This design was run with a modified .lib file in place of the original IHP SG13G2 PDK's. Gate delays, capacitances and power were changed (see the excerpt below), so these are not the results of the original IHP SG13G2. The PDK's .lef, .gds and wire RC files are unchanged.

===== config.mk =====
export PLATFORM = ihp-sg13g2
export DESIGN_NAME = circuit_sweep_seq_flat
export DESIGN_NICKNAME = d
export VERILOG_FILES = /design/src/rtl/circuit_sweep_seq_pkg.sv /design/src/rtl/circuit_sweep_seq_if.sv /design/src/rtl/circuit_sweep_seq_step_timer.sv /design/src/rtl/circuit_sweep_seq.sv /design/src/flat_wrapper.sv
export SDC_FILE = /design/constraint.sdc
export NUM_CORES = 1
export LEC_CHECK = 0
export BUFFER_PORTS_ARGS = -buffer_cell sg13g2_buf_2
export CAP_MARGIN = 20
export CORE_ASPECT_RATIO = 1.5
export CORE_MARGIN = 20
export CORE_UTILIZATION = 49
export DETAILED_ROUTE_END_ITERATION = 12
export HOLD_SLACK_MARGIN = 0.15
export LIB_FILES = /design/modified/sg13g2_stdcell_typ_1p20V_25C.lib
export PLACE_DENSITY = 0.81
export SKIP_CTS_REPAIR_TIMING = 1
export SYNTH_ARGS = -nofsm -noshare
export SYNTH_HDL_FRONTEND = slang
export SYNTH_SLANG_ARGS = --single-unit

===== constraint.sdc =====
create_clock -name clk -period 1.6 [get_ports clk]
set_clock_uncertainty 0.15 [all_clocks]
set_input_delay 0 -clock clk [delete_from_list [all_inputs] [get_ports clk]]
set_output_delay 0 -clock clk [all_outputs]
set_load 0.01 [all_outputs]

===== src/rtl/circuit_sweep_seq_pkg.sv =====
// Shared types and helpers for the select-sweep sequencer that drives circuitI.
// The select ordering lives here so every user agrees on the k -> sel mapping.
package circuit_pkg;

    localparam int WIDTH_DEF = 16;
    localparam int STEP_W    = 4;

    typedef enum logic [1:0] {
        IDLE,
        DRIVE,
        EMIT,
        DONE
    } sweep_state_t;

    // Step index k maps to select with its two bits swapped: 0, 2, 1, 3.
    function automatic logic [1:0] sel_of_step(input logic [1:0] k);
        return {k[0], k[1]};
    endfunction

endpackage


===== src/rtl/circuit_sweep_seq_if.sv =====
// Operand-in and result-out channels of the sweep sequencer.
// Both channels: a transfer happens on a rising clk edge where valid && ready; the
// sender holds valid and its payload steady until that edge, and ready never waits on valid.
interface circuit_sweep_seq_if
    import circuit_pkg::*;
#(
    parameter int WIDTH = WIDTH_DEF
);
    logic             in_valid;
    logic             in_ready;
    logic [WIDTH-1:0] in_a;
    logic [WIDTH-1:0] in_b;

    logic             res_valid;
    logic             res_ready;
    logic [1:0]       res_sel;
    logic [WIDTH-1:0] res_data;

    modport master (
        output in_valid, in_a, in_b, res_ready,
        input  in_ready, res_valid, res_sel, res_data
    );

    modport slave (
        input  in_valid, in_a, in_b, res_ready,
        output in_ready, res_valid, res_sel, res_data
    );
endinterface


===== src/rtl/circuit_sweep_seq_step_timer.sv =====
// Loadable down-counter used to hold each select code for a fixed settle time.
// It stops at zero rather than wrapping, so a stalled owner cannot make it roll over.
module step_timer
    import circuit_pkg::*;
(
    input  logic              clk,
    input  logic              rst_n,
    input  logic              load,
    input  logic              en,
    input  logic [STEP_W-1:0] load_val,
    output logic              zero
);

    logic [STEP_W-1:0] count;

    always_ff @(posedge clk or negedge rst_n) begin
        if (!rst_n) begin
            count <= '0;
        end else if (load) begin
            count <= load_val;
        end else if (en && (count != '0)) begin
            count <= count - 1'b1;
        end
    end

    assign zero = (count == '0);

endmodule


===== src/rtl/circuit_sweep_seq.sv =====
// Sweeps the circuitI select through all four codes for one operand pair,
// sampling the unit after a settle time and emitting one tagged result per code.
module circuit_sweep_seq
    import circuit_pkg::*;
#(
    parameter int WIDTH       = WIDTH_DEF,
    parameter int STEP_CYCLES = 1
) (
    input  logic                 clk,
    input  logic                 rst_n,
    circuit_sweep_seq_if.slave   bus,
    input  logic                 flush,
    output logic [WIDTH-1:0]     op_a,
    output logic [WIDTH-1:0]     op_b,
    output logic [1:0]           sel,
    input  logic [WIDTH-1:0]     unit_out,
    output logic                 busy,
    output logic                 done,
    output sweep_state_t         dbg_state
);

    localparam logic [STEP_W-1:0] HOLD_LOAD = STEP_W'(STEP_CYCLES - 1);

    sweep_state_t     state;
    logic [1:0]       k;
    logic             res_valid;
    logic [1:0]       res_sel;
    logic [WIDTH-1:0] res_data;

    logic accept;
    logic res_fire;
    logic last_step;
    logic timer_load;
    logic timer_en;
    logic timer_zero;

    assign accept     = (state == IDLE) && bus.in_valid && !flush;
    assign res_fire   = (state == EMIT) && bus.res_ready && !flush;
    assign last_step  = (k == 2'd3);
    assign timer_load = accept || (res_fire && !last_step);
    // The timer only runs while a code is being driven, so back-pressure freezes it.
    assign timer_en   = (state == DRIVE) && !flush;

    step_timer u_hold_timer (
        .clk      (clk),
        .rst_n    (rst_n),
        .load     (timer_load),
        .en       (timer_en),
        .load_val (HOLD_LOAD),
        .zero     (timer_zero)
    );

    always_ff @(posedge clk or negedge rst_n) begin
        if (!rst_n) begin
            state     <= IDLE;
            k         <= 2'd0;
            op_a      <= '0;
            op_b      <= '0;
            sel       <= 2'd0;
            res_valid <= 1'b0;
            res_sel   <= 2'd0;
            res_data  <= '0;
            done      <= 1'b0;
        end else if (flush) begin
            // Operands and select are left as-is; only the sweep bookkeeping is dropped.
            state     <= IDLE;
            k         <= 2'd0;
            res_valid <= 1'b0;
            done      <= 1'b0;
        end else begin
            case (state)
                IDLE: begin
                    if (bus.in_valid) begin
                        op_a  <= bus.in_a;
                        op_b  <= bus.in_b;
                        k     <= 2'd0;
                        sel   <= sel_of_step(2'd0);
                        state <= DRIVE;
                    end
                end
                DRIVE: begin
                    if (timer_zero) begin
                        res_data  <= unit_out;
                        res_sel   <= sel;
                        res_valid <= 1'b1;
                        state     <= EMIT;
                    end
                end
                EMIT: begin
                    if (bus.res_ready) begin
                        res_valid <= 1'b0;
                        if (last_step) begin
                            done  <= 1'b1;
                            state <= DONE;
                        end else begin
                            k     <= k + 2'd1;
                            sel   <= sel_of_step(k + 2'd1);
                            state <= DRIVE;
                        end
                    end
                end
                DONE: begin
                    done  <= 1'b0;
                    state <= IDLE;
                end
                default: state <= IDLE;
            endcase
        end
    end

    assign bus.in_ready  = (state == IDLE);
    assign bus.res_valid = res_valid;
    assign bus.res_sel   = res_sel;
    assign bus.res_data  = res_data;
    assign busy          = (state != IDLE);
    assign dbg_state     = state;

endmodule


===== src/flat_wrapper.sv =====
// flat-port wrapper written by rule: the top's interface ports become plain ports
module circuit_sweep_seq_flat import circuit_pkg::*;
#(
    parameter int WIDTH       = WIDTH_DEF,
    parameter int STEP_CYCLES = 1
)
  (clk, rst_n, flush, op_a, op_b, sel, unit_out, busy, done, dbg_state, bus_in_valid, bus_in_a, bus_in_b, bus_res_ready, bus_in_ready, bus_res_valid, bus_res_sel, bus_res_data);
  circuit_sweep_seq_if #(.WIDTH(WIDTH)) bus_i ();
  input  logic clk;
  input  logic rst_n;
  input  logic flush;
  output logic [WIDTH-1:0] op_a;
  output logic [WIDTH-1:0] op_b;
  output logic [1:0] sel;
  input  logic [WIDTH-1:0] unit_out;
  output logic busy;
  output logic done;
  output sweep_state_t dbg_state;
  input wire logic [$bits(bus_i.in_valid)-1:0] bus_in_valid;
  input wire logic [$bits(bus_i.in_a)-1:0] bus_in_a;
  input wire logic [$bits(bus_i.in_b)-1:0] bus_in_b;
  input wire logic [$bits(bus_i.res_ready)-1:0] bus_res_ready;
  output wire logic [$bits(bus_i.in_ready)-1:0] bus_in_ready;
  output wire logic [$bits(bus_i.res_valid)-1:0] bus_res_valid;
  output wire logic [$bits(bus_i.res_sel)-1:0] bus_res_sel;
  output wire logic [$bits(bus_i.res_data)-1:0] bus_res_data;
  assign bus_i.in_valid = bus_in_valid;
  assign bus_i.in_a = bus_in_a;
  assign bus_i.in_b = bus_in_b;
  assign bus_i.res_ready = bus_res_ready;
  assign bus_in_ready = bus_i.in_ready;
  assign bus_res_valid = bus_i.res_valid;
  assign bus_res_sel = bus_i.res_sel;
  assign bus_res_data = bus_i.res_data;
  circuit_sweep_seq #(.WIDTH(WIDTH), .STEP_CYCLES(STEP_CYCLES)) u_core (.clk(clk), .rst_n(rst_n), .bus(bus_i), .flush(flush), .op_a(op_a), .op_b(op_b), .sel(sel), .unit_out(unit_out), .busy(busy), .done(done), .dbg_state(dbg_state));
endmodule

===== ihp-sg13g2_excerpts/config.mk =====
# From ihp-sg13g2/config.mk (excerpt)
# The design's config.mk overrides what is set with ?=.
export DONT_USE_CELLS += \
sg13g2_lgcp_1 \
sg13g2_sighold \
sg13g2_slgcp_1 \
sg13g2_dfrbp_2
export IO_PLACER_V ?= Metal2
export IO_PLACER_H ?= Metal3
export MIN_ROUTING_LAYER    ?= Metal2
export MAX_ROUTING_LAYER    ?= Metal5

===== ihp-sg13g2_excerpts/tech.lef =====
# From ihp-sg13g2/lef/sg13g2_tech.lef (excerpt)
LAYER Metal1
  TYPE ROUTING ;
  DIRECTION HORIZONTAL ;
  PITCH 0.42 ;
  WIDTH 0.16 ;
END Metal1
LAYER Metal2
  TYPE ROUTING ;
  DIRECTION VERTICAL ;
  PITCH 0.48 ;
  WIDTH 0.20 ;
END Metal2
LAYER Metal3
  TYPE ROUTING ;
  DIRECTION HORIZONTAL ;
  PITCH 0.42 ;
  WIDTH 0.20 ;
END Metal3
LAYER Metal4
  TYPE ROUTING ;
  DIRECTION VERTICAL ;
  PITCH 0.48 ;
  WIDTH 0.20 ;
END Metal4
LAYER Metal5
  TYPE ROUTING ;
  DIRECTION HORIZONTAL ;
  PITCH 0.42 ;
  WIDTH 0.20 ;
END Metal5
# From ihp-sg13g2/lef/sg13g2_stdcell.lef (excerpt)
SITE CoreSite
  CLASS CORE ;
  SIZE 0.48 BY 3.78 ;
END CoreSite

===== ihp-sg13g2_excerpts/setRC.tcl =====
# From ihp-sg13g2/setRC.tcl (excerpt)
# Resistance in kohm and capacitance in pF, per um of wire. Final timing uses extracted values instead.
set_layer_rc -layer Metal2 -resistance 2.53519E-03 -capacitance 1.69121E-04
set_layer_rc -layer Metal3 -resistance 1.54329E-03 -capacitance 1.82832E-04
set_layer_rc -layer Metal4 -resistance 6.31424E-04 -capacitance 1.66454E-04
set_layer_rc -layer Metal5 -resistance 6.84051E-04 -capacitance 8.57431E-05
set_wire_rc -signal -resistance 2.07259E-03 -capacitance 1.73072E-04
set_wire_rc -clock -resistance 2.48603E-03 -capacitance 1.44812E-04

===== ihp-sg13g2_excerpts/modified/cells.lib =====
/* Modified .lib (not the original IHP SG13G2 values) */
/* Excerpt of the modified library that the flow read. It holds, for a selection of cell families,
   the type with the most instances after synthesis of run 1. Some cells of the worst setup path
   after layout of run 1 are included. Delay tables are given for some arcs of that path, cut to the
   rows and columns near its slews and loads. Where several tables fit an arc's edges, the slowest
   sets its delay; tables that set no delay on this path are left out. The other tables are samples,
   cut to their first index points. Everything else is left out. */
/* /design/modified/sg13g2_stdcell_typ_1p20V_25C.lib (modified) */
library (sg13g2_stdcell_typ_1p20V_25C) {
  delay_model : table_lookup;
  capacitive_load_unit (1,pf);
  leakage_power_unit : "1pW";
  time_unit : "1ns";
  voltage_unit : "1V";
  nom_voltage : 1.2;
  power_lut_template (POWER_7x7ds1) {
    variable_1 : input_transition_time;
    variable_2 : total_output_net_capacitance;
  }
  lu_table_template (TIMING_DELAY_7x7ds1) {
    variable_1 : input_net_transition;
    variable_2 : total_output_net_capacitance;
  }
  power_lut_template (passive_POWER_7x1ds1) {
    variable_1 : input_transition_time;
  }
  cell (sg13g2_a21oi_1) {
    area : 9.072;
    cell_leakage_power : 130.504;
    pin (Y) {
      direction : "output";
      function : "!((A1*A2)+B1)";
      max_capacitance : 0.3;
      timing () {
        related_pin : "A1";
        timing_sense : negative_unate;
        timing_type : combinational;
        cell_rise (TIMING_DELAY_7x7ds1) {
          index_1 ("0.0186, 0.0966");
          index_2 ("0.001, 0.0234, 0.039");
          values ( \
            "0.0544158, 0.207295, 0.311734", \
            "0.0842714, 0.244948, 0.349878" \
          );
        }
      }
    }
    pin (A1) {
      direction : "input";
      capacitance : 0.00277281;
    }
    pin (A2) {
      direction : "input";
      capacitance : 0.00280553;
    }
    pin (B1) {
      direction : "input";
      capacitance : 0.00264803;
    }
  }
  cell (sg13g2_and2_1) {
    area : 9.072;
    cell_leakage_power : 174.765;
    pin (X) {
      direction : "output";
      function : "(A*B)";
      max_capacitance : 0.3;
      timing () {
        related_pin : "A";
        timing_sense : positive_unate;
        timing_type : combinational;
        cell_rise (TIMING_DELAY_7x7ds1) {
          index_1 ("0.0186, 0.0966");
          index_2 ("0.001, 0.0234, 0.039");
          values ( \
            "0.0623196, 0.126977, 0.168058", \
            "0.092578, 0.15815, 0.19916" \
          );
        }
      }
    }
    pin (A) {
      direction : "input";
      capacitance : 0.00203405;
    }
    pin (B) {
      direction : "input";
      capacitance : 0.0020289;
    }
  }
  cell (sg13g2_buf_1) {
    area : 7.2576;
    pin (X) {
      direction : "output";
      function : "A";
      max_capacitance : 0.3;
      timing () {
        related_pin : "A";
        timing_sense : positive_unate;
        timing_type : combinational;
        cell_fall (TIMING_DELAY_7x7ds1) {
          index_1 ("0.0186, 0.0966, 0.174");
          index_2 ("0.0234, 0.039, 0.0648");
          values ( \
            "0.119759, 0.158479, 0.222186", \
            "0.157771, 0.196564, 0.260323", \
            "0.181445, 0.220359, 0.284288" \
          );
        }
      }
    }
    pin (A) {
      direction : "input";
      capacitance : 0.00201442;
    }
  }
  cell (sg13g2_buf_2) {
    area : 9.072;
    pin (X) {
      direction : "output";
      function : "A";
      max_capacitance : 0.6;
      timing () {
        related_pin : "A";
        timing_sense : positive_unate;
        timing_type : combinational;
        cell_fall (TIMING_DELAY_7x7ds1) {
          index_1 ("0.0186, 0.0966");
          index_2 ("0.001, 0.0468, 0.078");
          values ( \
            "0.0677629, 0.13605, 0.175054", \
            "0.108035, 0.177765, 0.216863" \
          );
        }
      }
    }
    pin (A) {
      direction : "input";
      capacitance : 0.00233114;
    }
  }
  cell (sg13g2_buf_4) {
    area : 14.5152;
    cell_leakage_power : 226.027;
    pin (X) {
      direction : "output";
      function : "A";
      max_capacitance : 1.2;
    }
    pin (A) {
      direction : "input";
      capacitance : 0.00329491;
    }
  }
  cell (sg13g2_dfrbpq_1) {
    area : 48.9888;
    cell_leakage_power : 612.619;
    pin (Q) {
      direction : "output";
      function : "IQ";
      max_capacitance : 0.3;
      timing () {
        related_pin : "CLK";
        timing_sense : non_unate;
        timing_type : rising_edge;
        cell_fall (TIMING_DELAY_7x7ds1) {
          index_1 ("0.0186, 0.0966, 0.174");
          index_2 ("0.001, 0.0234");
          values ( \
            "0.161999, 0.219574", \
            "0.201489, 0.259196", \
            "0.228036, 0.285712" \
          );
        }
      }
    }
    pin (CLK) {
      direction : "input";
      capacitance : 0.00254811;
      internal_power () {
        rise_power (passive_POWER_7x1ds1) {
          index_1 ("0.0186, 0.0966, 0.174");
          values ( \
            "0.010384, 0.0100209, 0.0100457" \
          );
        }
      }
    }
    pin (D) {
      direction : "input";
      capacitance : 0.00130605;
    }
    pin (RESET_B) {
      direction : "input";
      capacitance : 0.00467973;
    }
    ff (IQ,IQN) {
      clear : "RESET_B'";
      clocked_on : "CLK";
      next_state : "D";
    }
  }
  cell (sg13g2_inv_1) {
    area : 5.4432;
    cell_leakage_power : 46.6224;
    pin (Y) {
      direction : "output";
      function : "!(A)";
      max_capacitance : 0.3;
      timing () {
        related_pin : "A";
        timing_sense : negative_unate;
        timing_type : combinational;
        cell_rise (TIMING_DELAY_7x7ds1) {
          index_1 ("0.0186, 0.0966");
          index_2 ("0.001, 0.0234");
          values ( \
            "0.0238551, 0.0984804", \
            "0.0462067, 0.14776" \
          );
        }
      }
    }
    pin (A) {
      direction : "input";
      capacitance : 0.00275275;
    }
  }
  cell (sg13g2_mux2_1) {
    area : 18.144;
    cell_leakage_power : 211.852;
    pin (X) {
      direction : "output";
      function : "(!S*A0)+(S*A1)";
      max_capacitance : 0.3;
      timing () {
        related_pin : "S";
        timing_sense : negative_unate;
        timing_type : combinational;
        when : "(A0 * !A1)";
        cell_rise (TIMING_DELAY_7x7ds1) {
          index_1 ("0.0966, 0.174");
          index_2 ("0.001, 0.0234");
          values ( \
            "0.171192, 0.25094", \
            "0.195009, 0.274727" \
          );
        }
      }
      internal_power () {
        related_pin : "S";
        rise_power (POWER_7x7ds1) {
          index_1 ("0.0186, 0.0966");
          index_2 ("0.001, 0.0234");
          values ( \
            "0.00735218, 0.00766047", \
            "0.0072782, 0.00757085" \
          );
        }
      }
    }
    pin (A0) {
      direction : "input";
      capacitance : 0.00241908;
    }
    pin (A1) {
      direction : "input";
      capacitance : 0.00250961;
    }
    pin (S) {
      direction : "input";
      capacitance : 0.00439377;
    }
  }
  cell (sg13g2_nand2_1) {
    area : 7.2576;
    cell_leakage_power : 101.557;
    pin (Y) {
      direction : "output";
      function : "!(A*B)";
      max_capacitance : 0.3;
    }
    pin (A) {
      direction : "input";
      capacitance : 0.00265506;
    }
    pin (B) {
      direction : "input";
      capacitance : 0.00273987;
    }
  }
  cell (sg13g2_nand3b_1) {
    area : 12.7008;
    pin (Y) {
      direction : "output";
      function : "!(!A_N*B*C)";
      max_capacitance : 0.3;
      timing () {
        related_pin : "C";
        timing_sense : negative_unate;
        timing_type : combinational;
        cell_fall (TIMING_DELAY_7x7ds1) {
          index_1 ("0.0186, 0.0966, 0.174");
          index_2 ("0.001, 0.0234");
          values ( \
            "0.0566206, 0.184532", \
            "0.0801084, 0.213334", \
            "0.0958142, 0.237846" \
          );
        }
      }
    }
    pin (A_N) {
      direction : "input";
      capacitance : 0.00204476;
    }
    pin (B) {
      direction : "input";
      capacitance : 0.00273524;
    }
    pin (C) {
      direction : "input";
      capacitance : 0.00275065;
    }
  }
  cell (sg13g2_nor2_1) {
    area : 7.2576;
    cell_leakage_power : 85.4112;
    pin (Y) {
      direction : "output";
      function : "!(A+B)";
      max_capacitance : 0.3;
      timing () {
        related_pin : "A";
        timing_sense : negative_unate;
        timing_type : combinational;
        cell_rise (TIMING_DELAY_7x7ds1) {
          index_1 ("0.0966, 0.174, 0.3294");
          index_2 ("0.001, 0.0234, 0.039");
          values ( \
            "0.0747961, 0.232606, 0.335298", \
            "0.0894535, 0.263563, 0.367566", \
            "0.107393, 0.318019, 0.429337" \
          );
        }
      }
    }
    pin (A) {
      direction : "input";
      capacitance : 0.00209807;
    }
    pin (B) {
      direction : "input";
      capacitance : 0.00201415;
    }
  }
  cell (sg13g2_o21ai_1) {
    area : 9.072;
    cell_leakage_power : 83.5824;
    pin (Y) {
      direction : "output";
      function : "!((A1+A2)*B1)";
      max_capacitance : 0.3;
      timing () {
        related_pin : "A1";
        timing_sense : negative_unate;
        timing_type : combinational;
        cell_rise (TIMING_DELAY_7x7ds1) {
          index_1 ("0.0186, 0.0966");
          index_2 ("0.001, 0.0234");
          values ( \
            "0.051468, 0.172193", \
            "0.0734182, 0.197145" \
          );
        }
      }
      internal_power () {
        related_pin : "B1";
        rise_power (POWER_7x7ds1) {
          index_1 ("0.0186, 0.0966");
          index_2 ("0.001, 0.0234");
          values ( \
            "0.00162257, 0.00211461", \
            "0.00147563, 0.00188848" \
          );
        }
      }
    }
    pin (A1) {
      direction : "input";
      capacitance : 0.00323669;
    }
    pin (A2) {
      direction : "input";
      capacitance : 0.00320698;
    }
    pin (B1) {
      direction : "input";
      capacitance : 0.00308124;
    }
  }
  cell (sg13g2_or2_1) {
    area : 9.072;
    cell_leakage_power : 129.831;
    pin (X) {
      direction : "output";
      function : "(A+B)";
      max_capacitance : 0.3;
      timing () {
        related_pin : "A";
        timing_sense : positive_unate;
        timing_type : combinational;
        cell_rise (TIMING_DELAY_7x7ds1) {
          index_1 ("0.0186, 0.0966, 0.174");
          index_2 ("0.001, 0.0234");
          values ( \
            "0.05073, 0.110107", \
            "0.0841774, 0.144025", \
            "0.105747, 0.166378" \
          );
        }
      }
    }
    pin (A) {
      direction : "input";
      capacitance : 0.00165406;
    }
    pin (B) {
      direction : "input";
      capacitance : 0.00153907;
    }
  }
  cell (sg13g2_xor2_1) {
    area : 14.5152;
    cell_leakage_power : 168.183;
    pin (X) {
      direction : "output";
      function : "(A^B)";
      max_capacitance : 0.3;
      timing () {
        related_pin : "A";
        timing_sense : non_unate;
        timing_type : combinational;
        cell_rise (TIMING_DELAY_7x7ds1) {
          index_1 ("0.0186, 0.0966");
          index_2 ("0.001, 0.0234");
          values ( \
            "0.0387593, 0.12584", \
            "0.0576441, 0.147686" \
          );
        }
      }
    }
    pin (A) {
      direction : "input";
      capacitance : 0.00396424;
    }
    pin (B) {
      direction : "input";
      capacitance : 0.00354357;
    }
  }
}

(results with the modified .lib)
# Yosys cells after proc, flatten, opt, wreduce, memory -nomap -nowiden
# Index checks and enable logic that the tools add are counted.
op_classes:
  add_sub_neg: 2
  muxes: 24
  reduce_logical: 26
  n_eq_ne: 12
  bitwise: 1
op_table:
  columns: ["cell", "n"]
  rows:
  - ["2-bit two-way mux", 11]
  - ["3-bit AND reduction", 5]
  - ["3-bit != test, second input constant", 3]
  - ["3-bit nonzero test", 3]
  - ["4-bit two-way mux", 2]
  - ["2-bit case mux with 2 select lines", 2]
  - ["2-bit case mux with 4 select lines", 1]
  - ["1-bit logical AND", 7]
  - ["2-bit equality test, second input constant", 3]
  - ["1-bit two-way mux", 6]
  - ["2-bit != test, second input constant", 3]
  - ["3-bit by 2-bit != test with 1-bit output, second input constant", 2]
  - ["2-bit nonzero test", 3]
  - ["5-bit AND reduction", 1]
  - ["4-bit logical NOT", 1]
  - ["1-bit case mux with 2 select lines", 2]
  - ["4-bit AND reduction", 1]
  - ["4-bit nonzero test", 1]
  - ["4-bit by 1-bit subtractor with 4-bit output, second input constant", 1]
  - ["2-bit by 1-bit adder with 2-bit output, second input constant", 1]
  - ["2-bit by 1-bit equality test with 1-bit output, second input constant", 1]
  - ["1-bit logical NOT", 2]
  - ["2-bit logical NOT", 1]
  - ["1-bit logical OR", 1]
  - ["1-bit NOT", 1]
totals:
  inputBits: 53
  elab_cells: 75
  out_inout_bits: 58
  regBits: 62

# Longest topological paths before layout
# Gate-level depths: netlist of run 1.
depth:
  word_depth: 6
  ltp_mapped: 7
  mapped_depth_nobuf: 4

# By module
# From an unflattened synthesis of run 1, not the netlist that was laid out.
hier_totals:
  cells_unflattened: 193
  area_unflattened_um2: 4773.6
by_module_without_submodules:
  columns: ["module", "cells_per_inst", "instances", "area_each_um2", "seq_area_each_um2"]
  rows:
  - ["circuit_sweep_seq", 169, 1, 4376.3, 2841.4]
  - ["step_timer", 24, 1, 397.3, 196.0]

# Worst setup path after synthesis of run 1
# OpenSTA, ideal clock, no wires.
synth_path:
  kind: "register to register"
  startpoint: "register u_core.state[1], in the netlist u_core.dbg_state[1]"
  endpoint: "register u_core.res_sel[1], in the netlist u_core.bus.res_sel[1]"
  synth_period_minus_slack_ns: 1.285
  setup_time_ns: 0.130
  t_required_ns: 1.320
  n_path_buf: 2
  arrival_time_ns: 1.005
  setup_slack_ns: 0.315
  stages_incl_launch_ff: 7
  cell_sequence: "dfrbpq_1 nand2b_2 or3_1 nor3_2 buf_8 buf_16 mux2_1"
synth_via:
  elab_chain_len: 2
synth_rtl:
  columns: ["item", "line", "rtl"]
  rows:
  - ["start, declared", "circuit_sweep_seq.sv:24", "sweep_state_t state;"]
  - ["start signal, assigned", "circuit_sweep_seq.sv:55", "state <= IDLE;"]
  - ["start signal, assigned", "circuit_sweep_seq.sv:66", "state <= IDLE;"]
  - ["start signal, assigned", "circuit_sweep_seq.sv:78", "state <= DRIVE;"]
  - ["2-bit by 1-bit equality test with 1-bit output", "circuit_sweep_seq.sv:71", "case (state)"]
  - ["3-bit AND reduction (no line)", null, null]
  - ["end signal, assigned", "circuit_sweep_seq.sv:84", "res_sel <= sel;"]
  - ["end, declared", "circuit_sweep_seq.sv:27", "logic [1:0] res_sel;"]
# No other way between the ends.
# A chain may end at the register's enable or synchronous reset.

# Worst setup path in the final report of run 1
layout_path:
  startpoint: "register u_core.state[1], in the netlist u_core.dbg_state[1]"
  endpoint: "register u_core.op_b[4]"
layout_via:
  elab_chain_len: 2
layout_rtl:
  columns: ["item", "line", "rtl"]
  rows:
  - ["2-bit logical NOT", "circuit_sweep_seq.sv:71", null]
  - ["3-bit AND reduction (no line)", null, null]
  - ["end signal, assigned", "circuit_sweep_seq.sv:75", "op_b <= bus.in_b;"]
  - ["end, declared", "circuit_sweep_seq.sv:14", "output logic [WIDTH-1:0] op_b,"]
# No other way between the ends.

# Use of the excerpt's cells after synthesis of run 1
synth_cell_usage:
  columns: ["lib_cell", "n", "area_um2"]
  rows:
  - ["dfrbpq_1", 62, 3037.3]
  - ["mux2_1", 44, 798.3]
  - ["o21ai_1", 9, 81.6]
  - ["nor2_1", 7, 50.8]
  - ["a21oi_1", 5, 45.4]
  - ["nand2_1", 5, 36.3]
  - ["inv_1", 4, 21.8]
  - ["buf_4", 3, 43.5]
  - ["or2_1", 2, 18.1]
  - ["xor2_1", 1, 14.5]
  - ["nand3b_1", 1, 12.7]
  - ["and2_1", 1, 9.1]
  - ["buf_2", 1, 9.1]
  - ["buf_1", 1, 7.3]
  - ["other types (13)", 30, 460.9]
  - ["total", 176, 4646.7]

# Worst setup path after layout of run 1, arc by arc
# With extracted wires. A load is pins plus wire; the timer also models wire resistance, so a delay can differ from the table's value at that load.
layout_launch:
  kind: "register to register"
  launch_clock_arrival_ns: 0.3419
layout_path_arcs:
  columns: ["lib_cell", "arc", "edges", "input_wire_delay_ns", "input_transition_ns", "fanout", "output_load_pF", "arc_delay_ns", "out_arrival_ns"]
  rows:
  - ["dfrbpq_1", "CLK -> Q", "rise -> fall", 0.0000, 0.0340, 2, 0.0074, 0.1863, 0.5282]
  - ["buf_1", "A -> X", "fall -> fall", 0.0000, 0.0334, 8, 0.0369, 0.1600, 0.6882]
  - ["nor2_1", "A -> Y", "fall -> rise", 0.0008, 0.1325, 3, 0.0149, 0.1842, 0.8732]
  - ["nand3b_1", "C -> Y", "rise -> fall", 0.0001, 0.1650, 1, 0.0070, 0.1314, 1.0046]
  - ["buf_2", "A -> X", "fall -> fall", 0.0001, 0.0850, 7, 0.0345, 0.1524, 1.1572]
  - ["buf_1", "A -> X", "fall -> fall", 0.0007, 0.0730, 6, 0.0404, 0.1882, 1.3461]
  - ["mux2_1", "S -> X", "fall -> rise", 0.0005, 0.1442, 1, 0.0077, 0.2097, 1.5563]
layout_path_end:
  arrival_time_ns: 1.5564
  t_required_ns: 1.6669
  setup_slack_ns: 0.1105

(results with the modified .lib)
==> impl_results.md, run 1 <==
- Antenna cells: 0
- Arrival time worst endpoint: 1560 ps
- Initial antenna violation count: 0
- Post-synth net total: 229
- Synth cell types: 27
- Mapped Cells: 176
- Final Cycle Share: 0.9309
- RSZ-0062 raised after global routing: no
- Most common cell on crit path: buf_1
- Complex-gate fraction of the synthesized area: 0.03631
- Peak VDD IR: 6520 uV
- CP bufs+invs: 3
- CTS Root Cell: buf_4
- Worst-path clk slew: 40 ps
- Global Route Usage Sum: 0.07157
- # rows: 30
- Crit-path max cell delay: 210 ps
- HP Class: flop to flop
- DRT Pass-1 Iters: 4
- Drt total wl: 14110 microns
- CTS tree: built
- Clk sinks: 62
- Slew at the pin closest to its max-slew limit: 318.4 ps
- Filler Cell Count: 256
- Multi-input gate area: 0.001435 sq mm
- Status: finished with violations
- Rel. slew slack: 0.8730
- Largest net degree at the start of global routing: 17
- Via density per instance: 5.905
- Max-cap violations: 0
- Max Fclk: 671.4 MHz
- R2r setup slk: 110 ps
- Crit end category: flop
- Total gr overflow: 0
- Overall die area: 0.01903 sq mm
- Post-DRT Antenna Nets: 0
- Wire length per cell: 33.68 microns
- Critical Path Fanout Max: 8
- #FFs+latches synth: 62
- Sequential cell area fraction in the yosys report: 0.6537
- Placed Area: 0.005661 sq mm
- Mux contribution to synthesized area: 0.2062
- Leak: 156.3 nW
- Worst Slack Setup Final: 110.5 ps
- Synthesized area per cell: 26.40 sq um
- IO Pins: 111
- CP Launch Type: flop
- Total Power: 5.583 mW
- DR iter-0 viols: 174
- Power density over the cells: 725.3 mW/mm^2
- Clock Latency Late Sink: 340 ps
- Non-Filler Instances: 419
- Cell area after layout: 0.007697 sq mm
- Area of the core: 0.008981 sq mm
- Max-fanout violation count: 1
- Worst path slowest cell: mux2_1
- Longest Clk Path Bufs: 2
- Share of layout cells above drive strength 1: 0.3389
- Die height: 159.3 microns
- Max-slew violations: 0
- Placed wire-length estimate: 7914 microns
- Most common cell after layout, fill and taps aside: buf_2
- Synth Cell Area: 0.004647 sq mm
- Tap cells: 0
- Final hold violation count: 0
- H-tree Lvls: 4
- Most frequent cells in the layout: buf_2 (115), dlygate4sd3_1 (100), dfrbpq_1 (62)
- DIE WIDTH: 119.5 microns
- Worst Path Class, Setup: flop to flop
- Post-Place Worst Slack: 208.1 ps
- Required time of the critical path: 1670 ps
- Failing checks: fanout limit
- First-pass GRT wire length: 14220 microns
- Initial Util: 0.5174
- GPL Wtd Cong: 0.5152
- XOR/XNOR Fraction of Synth Area: 0.003124
- IO Port Bufs: 110
- Critical path cell sequence: buf_1, nor2_1, nand3b_1, buf_2, buf_1, mux2_1
- Register area: 0.003037 sq mm
- Vias in the first global route: 1924
- Setup Viol. Count Final: 0
- Area Overhead vs Synth: 65.64%
- Number of buffers created by CTS: 17
- Delay-heaviest family, CP: buffers and inverters
- Final Critical Period: 1490 ps
- Setup tns final: 0 ps
- Largest family of logic cells by synthesized area: multiplexers
- # placed instances: 300
- YS warnings: 1
- Final Net Count: 472
- Simple-Gate Fraction of Synth Area: 0.06326
- DRC Markers: 0
- Vias: 2474
[area by class of cell]
class,count,area share
inverters,4,0.002829
multi-input cells,102,0.1865
clock inverters,2,0.001414
repair buffers,232,0.3637
clock buffers,17,0.05092
flip-flops and latches,62,0.3946
[worst register-to-register path, stage by stage, from the launching register on]
cell and delay, ps:
dfrbpq_1 190, buf_1 160, nor2_1 180, nand3b_1 130
buf_2 150, buf_1 190, mux2_1 210
[final timing paths]
| check | start | depth (start not counted) | to |
|---|---|---|---|
| max | u_core.dbg_state[1] | 6 | u_core.op_b[4] |
| min | u_core.u_hold_timer.count[3] | 2 | u_core.u_hold_timer.count[3] |
| max reg2reg | u_core.dbg_state[1] | 6 | u_core.op_b[4] |
| min reg2reg | u_core.u_hold_timer.count[3] | 2 | u_core.u_hold_timer.count[3] |
| max in group asynchronous | rst_n | 4 | u_core.bus.res_data[10] |
| min in group asynchronous | rst_n | 2 | u_core.op_b[0] |
[cells by family (layout without fill, tap and decap cells)]
| group | Yosys count | in the layout |
|---|---|---|
| compound gates | 17 | 17 |
| xor+xnor | 1 | 1 |
| buf+inv | 12 | 255 |
| flops | 62 | 62 |
| mux | 52 | 52 |
| simple gates | 32 | 32 |
[metal layers]
| layer | track usage | routed length [microns] |
|---|---|---|
| Metal2 | 0.1993 | 8383 |
| Metal3 | 0.09844 | 4457 |
| Metal4 | 0 | 1251 |
| Metal5 | 0 | 21 |
[power breakdown]
group / internal [mW] / switching, mW
combinational: 0.801 / 0.710
sequential: 2.83 / 0.261
clock: 0.567 / 0.417
[Yosys cell counts]
| library cell | number | share of area |
|---|---|---|
| nand2_1 | 5 | 0.0078 |
| inv_1 | 4 | 0.0047 |
| buf_4 | 3 | 0.0094 |
| a221oi_1 | 2 | 0.0062 |
| nor3_1 | 1 | 0.0020 |
| or2_1 | 2 | 0.0039 |
| nand3b_1 | 1 | 0.0027 |
| nor3_2 | 1 | 0.0035 |
| buf_16 | 1 | 0.0098 |
| dfrbpq_1 | 62 | 0.65 |
| nand2b_2 | 1 | 0.0031 |
| nor4_1 | 2 | 0.0047 |
| nand4_1 | 1 | 0.0023 |
| and2_1 | 1 | 0.0020 |
| buf_8 | 2 | 0.010 |
| a21oi_1 | 5 | 0.0098 |
| buf_2 | 1 | 0.0020 |
| or3_1 | 1 | 0.0027 |
| a21o_1 | 1 | 0.0027 |
| nor2_1 | 7 | 0.011 |
| mux2_2 | 8 | 0.034 |
| o21ai_1 | 9 | 0.018 |
| nand2b_1 | 3 | 0.0059 |
| xor2_1 | 1 | 0.0031 |
| nor2b_1 | 6 | 0.012 |
| mux2_1 | 44 | 0.17 |
| buf_1 | 1 | 0.0016 |
[stage by stage]
stage               hold slack [ps]  utilization
finish                        149.8       0.8570
global route                  163.8       0.8570
CTS                          -345.0       0.6752
detailed placement            25.00       0.6303
global placement              18.50       0.6303
floorplan                    -48.14            -
[registers in the layout (all words and copies together), names as in the netlist]
register and cells:
u_core.k 2, u_core.u_hold_timer.count 4, u_core.bus.res_valid 1, u_core.op_a 16
u_core.op_b 16, u_core.bus.res_data 16, u_core.sel 2, u_core.done 1
u_core.bus.res_sel 2, u_core.dbg_state 2
Power figures use the tool's default switching activity.
==> run 2, diff against run 1 <==
--- a/config.mk
+++ b/config.mk
@@ -5,15 +5,16 @@
 export SDC_FILE = /design/constraint.sdc
 export NUM_CORES = 1
 export LEC_CHECK = 0
+export ABC_AREA = 1
 export BUFFER_PORTS_ARGS = -buffer_cell sg13g2_buf_2
 export CAP_MARGIN = 20
 export CORE_ASPECT_RATIO = 1.5
 export CORE_MARGIN = 20
-export CORE_UTILIZATION = 49
+export CORE_UTILIZATION = 50
 export DETAILED_ROUTE_END_ITERATION = 12
 export HOLD_SLACK_MARGIN = 0.15
 export LIB_FILES = /design/modified/sg13g2_stdcell_typ_1p20V_25C.lib
-export PLACE_DENSITY = 0.81
+export PLACE_DENSITY = 0.92
 export SKIP_CTS_REPAIR_TIMING = 1
 export SYNTH_ARGS = -nofsm -noshare
 export SYNTH_HDL_FRONTEND = slang
(results with the modified .lib)
==> run 2 against run 1 <==
Compared with the run above:
- the run ends with hold timing, fanout limit unresolved
- largest power group unchanged
- global-route usage grew 0.51 points
- via count up 32%
- cell area up 5.0%
- register-to-register slack about the same
- die area grew 2.8%
==> impl_results.md, run 2 <==
- Final hold violation count: 13
- Most frequent cells after synthesis: nand2_1 (67), dfrbpq_1 (62), inv_1 (61)
- Most frequent cells in the layout: buf_2 (113), dlygate4sd3_1 (101), nand2_1 (67)
- Tap cells: 0
- IO Port Bufs: 110
- Antenna cells: 0
- Overall die area: 0.01956 sq mm
- Slew at the pin closest to its max-slew limit: 256.5 ps
- Initial antenna violation count: 0
- Failing checks: hold timing, fanout limit
- Cell area after layout: 0.008081 sq mm
- Max-fanout violation count: 1
- Most common cell after layout, fill and taps aside: buf_2
- IO Pins: 111
- Placed wire-length estimate: 8723 microns
- # rows: 31
- Required time of the critical path: 1680 ps
- Peak VDD IR: 7658 uV
- R2r setup slk: 110 ps
- Initial Util: 0.5215
- Top Registers: u_core.bus.res_data: 16 flops, u_core.op_a: 16 flops, u_core.op_b: 16 flops
- Max Fclk: 669.0 MHz
- Final Net Count: 604
- Area contributors post-synth: dfrbpq_1 (62%), o21ai_1 (10%), nand2_1 (9.9%), inv_1 (6.7%), nand2_2 (3.1%)
- Drt total wl: 15910 microns
- Worst Path Class, Setup: flop to flop
- Largest net degree at the start of global routing: 17
- Number of buffers created by CTS: 17
- GPL Wtd Cong: 0.5494
- DR iter-0 viols: 309
- Leak: 162.6 nW
- Setup Viol. Count Final: 0
- Vias: 3258
- HP Class: input port to flop
- Metal3 wire len: 5221 microns
- Max-slew violations: 0
- Vias in the first global route: 2329
- Hold Path Depth: 5
- Share of layout cells above drive strength 1: 0.2704
- Most numerous cell in the Yosys netlist: nand2_1
- Mapped Cells: 299
- Post-synth net total: 352
- DRT Pass-1 Iters: 5
- Hold path endpoint: u_core.bus.res_valid
- Synth Cell Area: 0.004928 sq mm
- Largest area contributor in the netlist: dfrbpq_1
- Critical hold path startpoint: bus_res_ready
- Arrival time worst endpoint: 1570 ps
- Max-cap violations: 0
- CTS tree: built
- RSZ-0062 raised after global routing: no
- Total gr overflow: 0
- Wire length per cell: 28.87 microns
- Area of the core: 0.009449 sq mm
- Rel. slew slack: 0.8977
- Post-synth top area share: 0.6163
- Setup tns final: 0 ps
- Synth Flop Type: dfrbpq_1
- DRC Markers: 0
- Critical Path Fanout Max: 7
- Final Critical Period: 1495 ps
- CTS Root Cell: buf_4
- Metal4 WL post-DR: 1754 microns
- Die height: 161.6 microns
- CP Launch Type: flop
- Metal2 Routed Length: 8892 microns
- DIE WIDTH: 121.1 microns
- Worst R2R End: u_core.op_b[14]
- Longest Clk Path Bufs: 2
- Final Cycle Share: 0.9343
- #FFs+latches synth: 62
- Global Route Usage Sum: 0.07664
- H-tree Lvls: 4
- Status: finished with violations
- Clk sinks: 62
- Highest metal layer with signal wires: Metal5
- Synthesized area per cell: 16.48 sq um
- Worst reg2reg path depth: 6
- Synth cell types: 17
- Area Overhead vs Synth: 63.99%
- Via density per instance: 5.913
- Sequential cell area fraction in the yosys report: 0.6163
- Power density over the cells: 624.1 mW/mm^2
- Worst r2r src: u_core.dbg_state[0]
- YS warnings: 1
- Post-DRT Antenna Nets: 0
- Filler Cell Count: 283
- First-pass GRT wire length: 16010 microns
- Worst hold slack: -204.8 ps
- Placed Area: 0.006029 sq mm
- Worst-path clk slew: 40 ps
- Clock Latency Late Sink: 350 ps
- Crit end category: flop
## run 2: changes by cell type after synthesis, sizes merged, moves of 3 or more
| cell | delta |
|---|---|
| inv | +59 |
| a21oi | -4 |
| nand3 | +12 |
| o21ai | +46 |
| nand2b | -4 |
| nor2b | -5 |
| mux2 | -52 |
| nand2 | +76 |
| nor2 | +3 |
## run 2: report_power, final
part | switching (mW) | internal, mW | total [mW]
logic | 0.670 | 0.526 | 1.20
registers | 0.229 | 2.64 | 2.87
clock network | 0.413 | 0.568 | 0.981
total | 1.31 | 3.73 | 5.04
## run 2: worst max-delay path, stage by stage, from the launching register on
cell,delay [ps]
dfrbpq_1,230
nor2_2,150
nand3_1,170
buf_2,170
nand2_1,50
o21ai_1,40
dlygate4sd3_1,410
## run 2: logic make-up after synthesis
family                    Yosys count  synth area share
AOI/OAI and AO/OA                  56            0.1031
xor gates and xnor gates            2          0.005891
buffers and inverters              73            0.1005
DFF                                62            0.6163
and+or+nand+nor                   106            0.1742
## run 2: cell type report
type	instances	area (sq um)	share of cell area
Multi-Input combinational cell	164	1395	0.1727
Inverter	63	361.1	0.04468
Timing Repair Buffer	243	2885	0.3570
Sequential cell	62	3037	0.3758
Clock buffer	17	391.9	0.04850
Clock inverter	2	10.89	0.001347
## run 2: metrics by stage
step	setup slack [ps]	instances	util	power, mW
2_1_floorplan	541.5	299	-	3.309
3_3_place_gp	431.5	431	0.6381	3.775
3_5_place_dp	333.6	431	0.6381	3.841
4_1_cts	326.7	450	0.6807	4.795
5_1_grt	31.76	551	0.8552	5.258
6_report	105.1	551	0.8552	5.044
## run 2: layer usage
layer / vias up / GRT usage
Metal3: 241 / 0.1067
Metal2: 1535 / 0.2111
Metal5: - / 0
Metal4: 6 / 0
Metal1: 1476 / -
## run 2: worst max-delay path by stage
stage,startpoint,to,slack (ps),cells after the start
finish,u_core.dbg_state[0],u_core.op_b[14],110,6
global placement,u_core.dbg_state[0],u_core.op_a[8],430,6
detailed placement,u_core.dbg_state[0],u_core.op_a[6],330,6
global route,u_core.dbg_state[0],u_core.op_b[14],30,6
floorplan,u_core.dbg_state[1],u_core.bus.res_sel[1],540,7
CTS,u_core.dbg_state[0],u_core.op_a[6],330,6
